## src/rtl/fc_layer_sequencer.sv

```systemverilog
// Purpose : sequences one 4-layer fully-connected inference (clear, accumulate, drain, relu per layer).
// Latency : busy for N_L1+N_L2+N_L3+N_L4+12 cycles per run; result_valid on the last busy cycle.
// Backpr. : none; start is ignored while busy (no queueing), abort returns to IDLE on the next cycle.
//
// Ports:
//   clk, reset            clock, asynchronous active-high reset
//   start, abort          run request (sampled in IDLE), cancel (sampled while busy)
//   busy                  high from layer-0 CLEAR through FINISH
//   layer_sel, address    current layer and weight/input element index
//   acc_clr, acc_en       accumulator clear / enable (acc_en lags the address by one cycle)
//   relu_clr, relu_en     activation clear at run start / per-layer capture strobe
//   result_valid          final-layer outputs complete
module fc_layer_sequencer #(
  parameter int N_L1       = 288,
  parameter int N_L2       = 120,
  parameter int N_L3       = 120,
  parameter int N_L4       = 84,
  parameter int ADDR_WIDTH = 11
) (
  input  logic                  clk,
  input  logic                  reset,
  input  logic                  start,
  input  logic                  abort,
  output logic                  busy,
  output logic [1:0]            layer_sel,
  output logic [ADDR_WIDTH-1:0] address,
  output logic                  acc_clr,
  output logic                  acc_en,
  output logic                  relu_clr,
  output logic                  relu_en,
  output logic                  result_valid
);

  typedef enum logic [2:0] {
    S_IDLE   = 3'd0,
    S_CLEAR  = 3'd1,
    S_ACCUM  = 3'd2,
    S_DRAIN  = 3'd3,
    S_RELU   = 3'd4,
    S_FINISH = 3'd5
  } state_t;

  localparam logic [ADDR_WIDTH-1:0] LAST_L1 = ADDR_WIDTH'(N_L1 - 1);
  localparam logic [ADDR_WIDTH-1:0] LAST_L2 = ADDR_WIDTH'(N_L2 - 1);
  localparam logic [ADDR_WIDTH-1:0] LAST_L3 = ADDR_WIDTH'(N_L3 - 1);
  localparam logic [ADDR_WIDTH-1:0] LAST_L4 = ADDR_WIDTH'(N_L4 - 1);

  state_t                  state, state_nx;
  logic [1:0]              layer_nx;
  logic [ADDR_WIDTH-1:0]   addr_nx;
  logic [ADDR_WIDTH-1:0]   last_addr;
  logic                    busy_nx, acc_clr_nx, acc_en_nx, relu_clr_nx, relu_en_nx, result_valid_nx;

  // Final element index of the layer being sequenced.
  always_comb begin
    last_addr = LAST_L1;
    case (layer_sel)
      2'd0:    last_addr = LAST_L1;
      2'd1:    last_addr = LAST_L2;
      2'd2:    last_addr = LAST_L3;
      default: last_addr = LAST_L4;
    endcase
  end

  // Next state plus next values of every output; all outputs are registered
  // copies of these, so each output is a pure function of the state it accompanies.
  always_comb begin
    state_nx    = state;
    layer_nx    = layer_sel;
    addr_nx     = '0;
    relu_clr_nx = 1'b0;

    case (state)
      S_IDLE: begin
        if (start) begin
          state_nx    = S_CLEAR;
          layer_nx    = 2'd0;
          relu_clr_nx = 1'b1;
        end
      end
      S_CLEAR: state_nx = S_ACCUM;
      S_ACCUM: begin
        if (address == last_addr) begin
          state_nx = S_DRAIN;
        end else begin
          addr_nx = address + 1'b1;
        end
      end
      S_DRAIN: state_nx = (layer_sel == 2'd3) ? S_FINISH : S_RELU;
      S_RELU: begin
        state_nx = S_CLEAR;
        layer_nx = layer_sel + 2'd1;
      end
      S_FINISH: begin
        state_nx = S_IDLE;
        layer_nx = 2'd0;
      end
      default: begin
        state_nx = S_IDLE;
        layer_nx = 2'd0;
      end
    endcase

    // Abort overrides everything while busy; in IDLE it is simply not looked at.
    if (state != S_IDLE && abort) begin
      state_nx = S_IDLE;
      layer_nx = 2'd0;
      addr_nx  = '0;
    end

    busy_nx         = (state_nx != S_IDLE);
    acc_clr_nx      = (state_nx == S_CLEAR);
    relu_en_nx      = (state_nx == S_RELU);
    result_valid_nx = (state_nx == S_FINISH);
    // Read data arrives one cycle after the address, so the enable follows
    // the ACCUM state by one cycle rather than the next state.
    acc_en_nx       = (state == S_ACCUM) && !abort;
  end

  always_ff @(posedge clk or posedge reset) begin
    if (reset) begin
      state        <= S_IDLE;
      layer_sel    <= 2'd0;
      address      <= '0;
      busy         <= 1'b0;
      acc_clr      <= 1'b0;
      acc_en       <= 1'b0;
      relu_clr     <= 1'b0;
      relu_en      <= 1'b0;
      result_valid <= 1'b0;
    end else begin
      state        <= state_nx;
      layer_sel    <= layer_nx;
      address      <= addr_nx;
      busy         <= busy_nx;
      acc_clr      <= acc_clr_nx;
      acc_en       <= acc_en_nx;
      relu_clr     <= relu_clr_nx;
      relu_en      <= relu_en_nx;
      result_valid <= result_valid_nx;
    end
  end

endmodule

```

## config.mk

```make
export PLATFORM = ihp-sg13g2
export DESIGN_NAME = fc_layer_sequencer
export DESIGN_NICKNAME = d
export VERILOG_FILES = /design/src/rtl/fc_layer_sequencer.sv
export SDC_FILE = /design/constraint.sdc
export NUM_CORES = 1
export LEC_CHECK = 0
export ABC_AREA = 1
export BUFFER_PORTS_ARGS = -buffer_cell sg13g2_buf_2
export CAP_MARGIN = 30
export CORE_MARGIN = 22
export CORE_UTILIZATION = 48
export DETAILED_ROUTE_END_ITERATION = 7
export GPL_TIMING_DRIVEN = 0
export PLACE_DENSITY_LB_ADDON = 0.3
export SLEW_MARGIN = 40
export SYNTH_ARGS = -nofsm -noshare
export SYNTH_HDL_FRONTEND = slang
export SYNTH_SLANG_ARGS = --single-unit
```

## constraint.sdc

```tcl
create_clock -name clk -period 1.03 [get_ports clk]
set_input_delay 0.103 -clock clk [delete_from_list [all_inputs] [get_ports clk]]
set_output_delay 0.103 -clock clk [all_outputs]
set_load 0.01 [all_outputs]
```

==> key figures, run 1 <==
Placement
  – DP Wirelength: 2710 um
  – DP Worst Slack: -129 ps
  – GP Congestion: 0.492
  – I/O Buffers: 22
  – Placed cell area: 0.00211 mm2

STA
  – Worst slew pin tran: 248 ps
  – Hold Slack: between 60 and 70 ps
  – Relative slew margins: 90.1%
  – Worst Skew: 8.01 ps
  – Setup-failing EPs final: 2
  – Max-fanout violation count: 0
  – Final Max Tran Viols: 0
  – Hold Vio Cnt, Final: 0
  – Worst setup margin: -25.3 ps
  – RSZ-0062 raised after global routing: true
  – Min Tclk post-route: 1060 ps
  – Final Cycle Share: 102%
  – Max frequency: 948 MHz

Routing
  – Metal4 routed WL: 170 um
  – DR pass1 iterations: 4
  – Via/cell ratio: 5.46
  – DR top layer: Metal4
  – Detailed router's first-iteration violation count: 60
  – Routed Antenna Nets: 0
  – # DRC: 0
  – Metal3 wire length: about 1500 um
  – Routed len/inst: 21.7 um
  – Drt total wl: 3770 um
  – WL Metal2: between 2000 and 2500 um
  – Vias after detailed routing: between 900 and 1,000

Critical path
  – CP cell instances: nand2_2 > nor2_2 > nand4_1 > buf_2 > nor3_2 > nand2_2 > nand2b_2 > nor2b_2
  – Required @ worst endpoint: 1120 ps
  – CP Capture Type: flop
  – Crit-path max cell delay: roughly 200 ps
  – Crit-path leading delay family: simple AND/OR/NAND/NOR gates
  – WP buf/inv: 1
  – Critical Path Most Common Cell: nand2_2
  – Critical path type: flop to flop
  – Crit start category: flop
  – Arrival time worst endpoint: 1140 ps
  – CP max stage cell: dfrbpq_2
  – Worst-path maximum fanout: 4

Pwr
  – Psw: about 0.00038 W
  – Combinational power share: 14.3%
  – Clock power frac: 15.0%
  – Internal power: between 0.001 and 0.0015 W
  – Sequential Power Share: between 70% and 80%
  – Worst vdd ir: 6070 uV
  – Leakage power total: 96.6 nW
  – Pwr Total: 0.00185 W
  – Pwr per Cell Area: 777 mW/mm2
  – Sw frac: 20.4%

Final layout
  – Util after Layout: roughly 63%
  – Share of layout cells above drive strength 1: 36.8%
  – Finished Cell Area: 0.00238 mm2
  – Filler cells: slightly above 200
  – Antenna diodes: 0
  – Area Growth Syn to Fin: 26.4%
  – Nets@finish: 178

Die
  – Initial core utilization: 49.9%
  – Placeable Area: 0.00377 mm2
  – Die area: ~0.011 mm2
  – Die H: 107 um
  – Die W: 107 um
  – Tap cells: 0
  – Ports: 23
  – Rows: 16

Global routing
  – Gr usage total: 4.89%
  – Vias in the first global route: between 900 and 1,000
  – Largest net degree at the start of global routing: 9
  – Initial antenna violation count: 0
  – First-pass GRT wire length: about 5700 um
  – Overflow after GRT: 0

Synthesis
  – Syn Nets: 128
  – Mapped Cells: 124
  – Distinct cells, synth: 18
  – Post-Syn Area per Cell: 15.2 um2
  – Register area share after synthesis: 57.3%
  – Yosys warns: 1
  – Synthesized flop and latch total: 22
  – Synthesized area: 0.00188 mm2

Status
  – Failing checks: negative setup slack
  – Outcome: finished, violations left

Clock tree
  – CTS tree: built
  – TritonCTS Buffers: 5
  – CTS root buffer: buf_2
  – TritonCTS Sinks: 22
  – Reg clk slew, reported paths: 70 ps
  – CTS H-tree depth: 2
  – Clk buf depth: 2
  – Worst-Skew Late Latency: 200 ps

Min path
  – Hold Path Class: input pin to flop

Flow run
  – Max Cap Violations: 0
==> worst register-to-register path, stage by stage, from the launching register on <==
cell and delay, ps:
dfrbpq_2 200, nand2_2 90, nor2_2 90, nand4_1 100
buf_2 110, nor3_2 140, nand2_2 90, nand2b_2 40
nor2b_2 90
==> cell type report <==
| class | instances | area (um2) | share of cell area, % |
|---|---|---|---|
| Clock inverter | 2 | 10.9 | 0.458 |
| Sequential cell | 22 | 1100 | 46.1 |
| Multi-Input combinational cell | 76 | 726 | 30.5 |
| Inverter | 26 | 145 | 6.10 |
| Clock buffer | 5 | 45.4 | 1.91 |
| Timing Repair Buffer | 43 | 354 | 14.9 |
==> routing by layer <==
metal | global-route usage (%) | vias up
Metal4 | 0 | 0
Metal2 | 13.7 | 411
Metal3 | 6.82 | 34
Metal1 | - | 505
Metal5 | 0 | -
==> state kept, by name, indices dropped and copies added (netlist names) <==
signal and cells:
address 11, state 3, layer_sel 2, acc_clr 1
acc_en 1, busy 1, relu_clr 1, relu_en 1
result_valid 1
==> power groups by stage <==
stage	combinational (W)	clock [W]	sequential, W
after detailed placement	0.000241	0	0.00132
after global routing	0.000295	0.000319	0.00131
final	0.000264	0.000277	0.00131
after CTS	0.000258	0.000285	0.00130
after floorplan	0.000128	0	0.00133
after global placement	0.000227	0	0.00132
==> cell families (layout without fill, tap and decap cells) <==
logic type      count (synthesis)  after routing  share of synthesized area [%]
compound gates                 10             10                           5.30
simple gates                   66             66                           29.9
flops                          22             22                           57.3
buf+inv                        26             76                           7.52
==> Yosys cell counts <==
library cell	count	area share, %
nor2_1	23	8.9
nor4_1	2	1.2
nor2b_2	1	0.68
nand3_1	2	0.96
nand2_2	3	1.7
nor3_2	1	0.87
nor3_1	10	4.8
nor2_2	2	1.2
nand4_1	3	1.7
o21ai_1	4	1.9
nand2_1	16	6.2
inv_1	26	7.5
dfrbpq_1	22	57
nand2b_2	1	0.77
a221oi_1	1	0.77
nor2b_1	2	0.96
a21oi_1	4	1.9
a21o_1	1	0.68
==> cell usage in the layout, fill, tap and decap left out, types with 4 or more instances in the layout <==
| cell | n |
|---|---|
| a21oi_1 | 4 |
| buf_1 | 20 |
| buf_2 | 28 |
| dfrbpq_1 | 11 |
| dfrbpq_2 | 11 |
| inv_1 | 26 |
| nand2_1 | 11 |
| nand2_2 | 8 |
| nor2_1 | 18 |
| nor2_2 | 7 |
| nor3_1 | 7 |
| nor3_2 | 4 |
| o21ai_1 | 4 |
==> what timing repair did <==
action | 4_1_cts | 5_1_grt
setup endpoints to repair | 12 | 14
hold buffers | 0 | 0
pin swaps | 6 | 5
gates resized for setup | 10 | 18
setup buffers | 10 | 8
==> path summary, 6_finish.rpt <==
path | slack, ps | from | end | cells after the start
max | -30 | address[1] | address[10] | 8
min | 70 | abort | state[2] | 2
max reg2reg | -30 | address[1] | address[10] | 8
min reg2reg | 310 | state[1] | state[1] | 1
max in group asynchronous | 440 | reset | address[4] | 4
min in group asynchronous | 260 | reset | address[5] | 3
==> through the flow <==
step,std cells,setup TNS [ps]
after floorplan,124,0
after global placement,146,-251
after detailed placement,150,-740
after CTS,167,-58.8
after global routing,174,-552
final,174,-44.3
Note: power is estimated with default switching activity, not from simulation.
==> run 2, diff against run 1 <==
--- a/config.mk
+++ b/config.mk
@@ -6,11 +6,11 @@
 export NUM_CORES = 1
 export LEC_CHECK = 0
 export ABC_AREA = 1
-export BUFFER_PORTS_ARGS = -buffer_cell sg13g2_buf_2
 export CAP_MARGIN = 30
-export CORE_MARGIN = 22
-export CORE_UTILIZATION = 48
+export CORE_AREA = 22 22 85 88
 export DETAILED_ROUTE_END_ITERATION = 7
+export DIE_AREA = 0 0 107 110
+export DONT_BUFFER_PORTS = 1
 export GPL_TIMING_DRIVEN = 0
 export PLACE_DENSITY_LB_ADDON = 0.3
 export SLEW_MARGIN = 40
==> run 2 against run 1 <==
  * Via count fell by 13%
  * Final cell count fell by 17%
  * Maximum frequency fell by 3.3%
  * Sequential power barely moved
  * Non-clock buffer count fell by 30
  * Global-route usage fell by 0.50 points
  * Die area rose by 3.6%
  * Sequential share of layout area rose by 5.1 points
  * Wire length fell by 6.0%
  * Critical path depth rose by 3
  * Combinational power fell by 22%
  * Largest cell class unchanged
  * The run still ends with negative setup slack unresolved
==> key figures, run 2 (same netlist as run 1, synthesis figures left out) <==
Critical path
  – Critical path type: flop to flop (unchanged)
  – Critical Path Most Common Cell: nand2_2 (unchanged)
  – Crit-path max cell delay: 230 ps (was 200 ps)
  – CP Capture Type: flop (unchanged)
  – Worst-path maximum fanout: 4 (unchanged)
  – Crit start category: flop (unchanged)
  – Required @ worst endpoint: 1110 ps (was 1120 ps)
  – Arrival time worst endpoint: 1170 ps (was 1140 ps)
  – WP buf/inv: 2 (was 1)
  – CP max stage cell: dfrbpq_2 (unchanged)
  – Crit-path leading delay family: simple AND/OR/NAND/NOR gates (unchanged)
  – CP cell instances: nand2_2 > buf_2 > inv_4 > nand2_2 > nor2_2 > nand2_2 > nor2_2 > nand3_1 > nand2_2 > nand2_2 > nor2_2 (was nand2_2 > nor2_2 > nand4_1 > buf_2 > nor3_2 > nand2_2 > nand2b_2 > nor2b_2)

Die
  – Rows: 17 (was 16)
  – Tap cells: 0 (unchanged)
  – Ports: 23 (unchanged)
  – Die W: 107 um (about the same)
  – Die H: 110 um (was 107 um)
  – Die area: 0.0118 mm2 (was 0.0114 mm2)
  – Initial core utilization: 46.6% (was 49.9%)
  – Placeable Area: 0.00404 mm2 (was 0.00377 mm2)

Routing
  – Drt total wl: 3540 um (was 3770 um)
  – Vias after detailed routing: 830 (was 950)
  – # DRC: 0 (unchanged)
  – DR pass1 iterations: 4 (unchanged)
  – Via/cell ratio: 5.76 (was 5.46)
  – Routed len/inst: 24.6 um (was 21.7 um)
  – Routed Antenna Nets: 0 (unchanged)
  – Detailed router's first-iteration violation count: 52 (was 60)

Clock tree
  – CTS tree: built (unchanged)
  – TritonCTS Buffers: 5 (unchanged)
  – Worst-Skew Late Latency: 210 ps (was 200 ps)
  – TritonCTS Sinks: 22 (unchanged)
  – Reg clk slew, reported paths: 70 ps (about the same)
  – Clk buf depth: 2 (unchanged)
  – CTS root buffer: buf_2 (unchanged)
  – CTS H-tree depth: 2 (unchanged)

Placement
  – DP Wirelength: 2570 um (was 2710 um)
  – Placed cell area: 0.00191 mm2 (was 0.00211 mm2)
  – Cells after DPL: 128 (was 150)
  – I/O Buffers: 0 (was 22)
  – DP Worst Slack: -142 ps (was -129 ps)
  – GP Congestion: 0.484 (was 0.492)

STA
  – Max frequency: 917 MHz (was 948 MHz)
  – Worst Skew: 11.7 ps (was 8.01 ps)
  – Sum Neg Setup Slack: -428 ps (was -44.3 ps)
  – Max-fanout violation count: 0 (unchanged)
  – Worst setup margin: -61.1 ps (was -25.3 ps)
  – Hold Vio Cnt, Final: 0 (unchanged)
  – Final Max Tran Viols: 0 (unchanged)
  – Min Tclk post-route: 1090 ps (was 1060 ps)
  – Relative slew margins: 90.3% (was 90.1%)
  – RSZ-0062 raised after global routing: true (unchanged)
  – Worst slew pin tran: 243 ps (was 248 ps)
  – Setup-failing EPs final: 12 (was 2)
  – Final Cycle Share: 106% (was 102%)

Final layout
  – Multi-input gate area: 726 um2 (unchanged)
  – Finished Cell Area: 0.00213 mm2 (was 0.00238 mm2)
  – Most frequent cells in the layout: inv_1 (25), nor2_1 (17), dfrbpq_1 (14) (was buf_2 (28), inv_1 (26), buf_1 (20))
  – Reg with most FFs: address (unchanged)
  – Nets@finish: 148 (was 178)
  – Share of layout cells above drive strength 1: 27.8% (was 36.8%)
  – Max reg flops: 11 (unchanged)
  – Biggest regs: address x11, state x3, layer_sel x2 (unchanged)
  – Seq. cell area: 0.00109 mm2 (was 0.00110 mm2)
  – Antenna diodes: 0 (unchanged)
  – Area Growth Syn to Fin: 13.2% (was 26.4%)
  – Commonest non-fill, non-tap cell in the layout: inv_1 (was buf_2)
  – Non-Filler Instances: 144 (was 174)
  – Filler cells: 233 (was 205)

Global routing
  – Overflow after GRT: 0 (unchanged)
  – First-pass GRT wire length: 5270 um (was 5730 um)
  – Largest net degree at the start of global routing: 9 (unchanged)
  – Gr usage total: 4.39% (was 4.89%)
  – Initial antenna violation count: 0 (unchanged)
  – Vias in the first global route: 791 (was 915)

Status
  – Failing checks: negative setup slack (unchanged)
  – Outcome: finished, violations left (unchanged)

Pwr
  – Worst vdd ir: 4590 uV (was 6070 uV)
  – Pwr per Cell Area: 855 mW/mm2 (was 777 mW/mm2)
  – Leakage power total: 126 nW (was 96.6 nW)
  – Pwr Total: 0.00182 W (was 0.00185 W)

Flow run
  – Max Cap Violations: 0 (unchanged)

Min path
  – Hold Path Class: input pin to flop (unchanged)
==> run 2: cell types whose count changed in the layout (fill, tap and decap cells not counted), sizes merged <==
cell	change
buf	-31
dlygate4sd3	+1
==> run 2: power breakdown <==
group	switching, W	internal [W]
combinational	0.000147	0.0000606
clock	0.000183	0.000103
sequential	0.0000522	0.00128
==> run 2: path summary, 6_finish.rpt <==
path                           endpoint  cells after the start  slack, ps  startpoint
setup / recovery           result_valid                     11        -60  address[1]
hold / removal                 relu_clr                      2         20       start
setup reg to reg           result_valid                     11        -60  address[1]
hold reg to reg                state[1]                      1        300    state[1]
max in group asynchronous    address[3]                      3        540       reset
min in group asynchronous  layer_sel[1]                      2        170       reset
==> run 2: what timing repair did <==
action	in CTS	in global routing
pin swaps	2	7
setup buffers	3	6
setup endpoints to repair	13	14
gates resized for setup	10	18
endpoints found under the hold margin	2	0
hold buffers	1	0
==> run 2: cell type report <==
cell class	instances	area share, %
sequential	22	51.3
multi-input combinational	76	34.1
inverter	26	7.07
timing repair buffer	13	4.94
clock buffer	5	2.13
clock inverter	2	0.511
==> run 2: routing by layer <==
layer   track usage, %  routed length, um  share of wire [%]
Metal5               0                  0                  0
Metal4               0                 66                1.9
Metal3            6.69               1510                 43
Metal2            11.4               1970                 56
==> run 2: per-stage QoR <==
step / utilization (%) / hold slack (ps)
floorplan: - / 170
global placement: 46.6 / 183
detailed placement: 47.3 / 185
CTS: 50.3 / 8.95
global route: 52.7 / 6.45
finish: 52.7 / 19.8
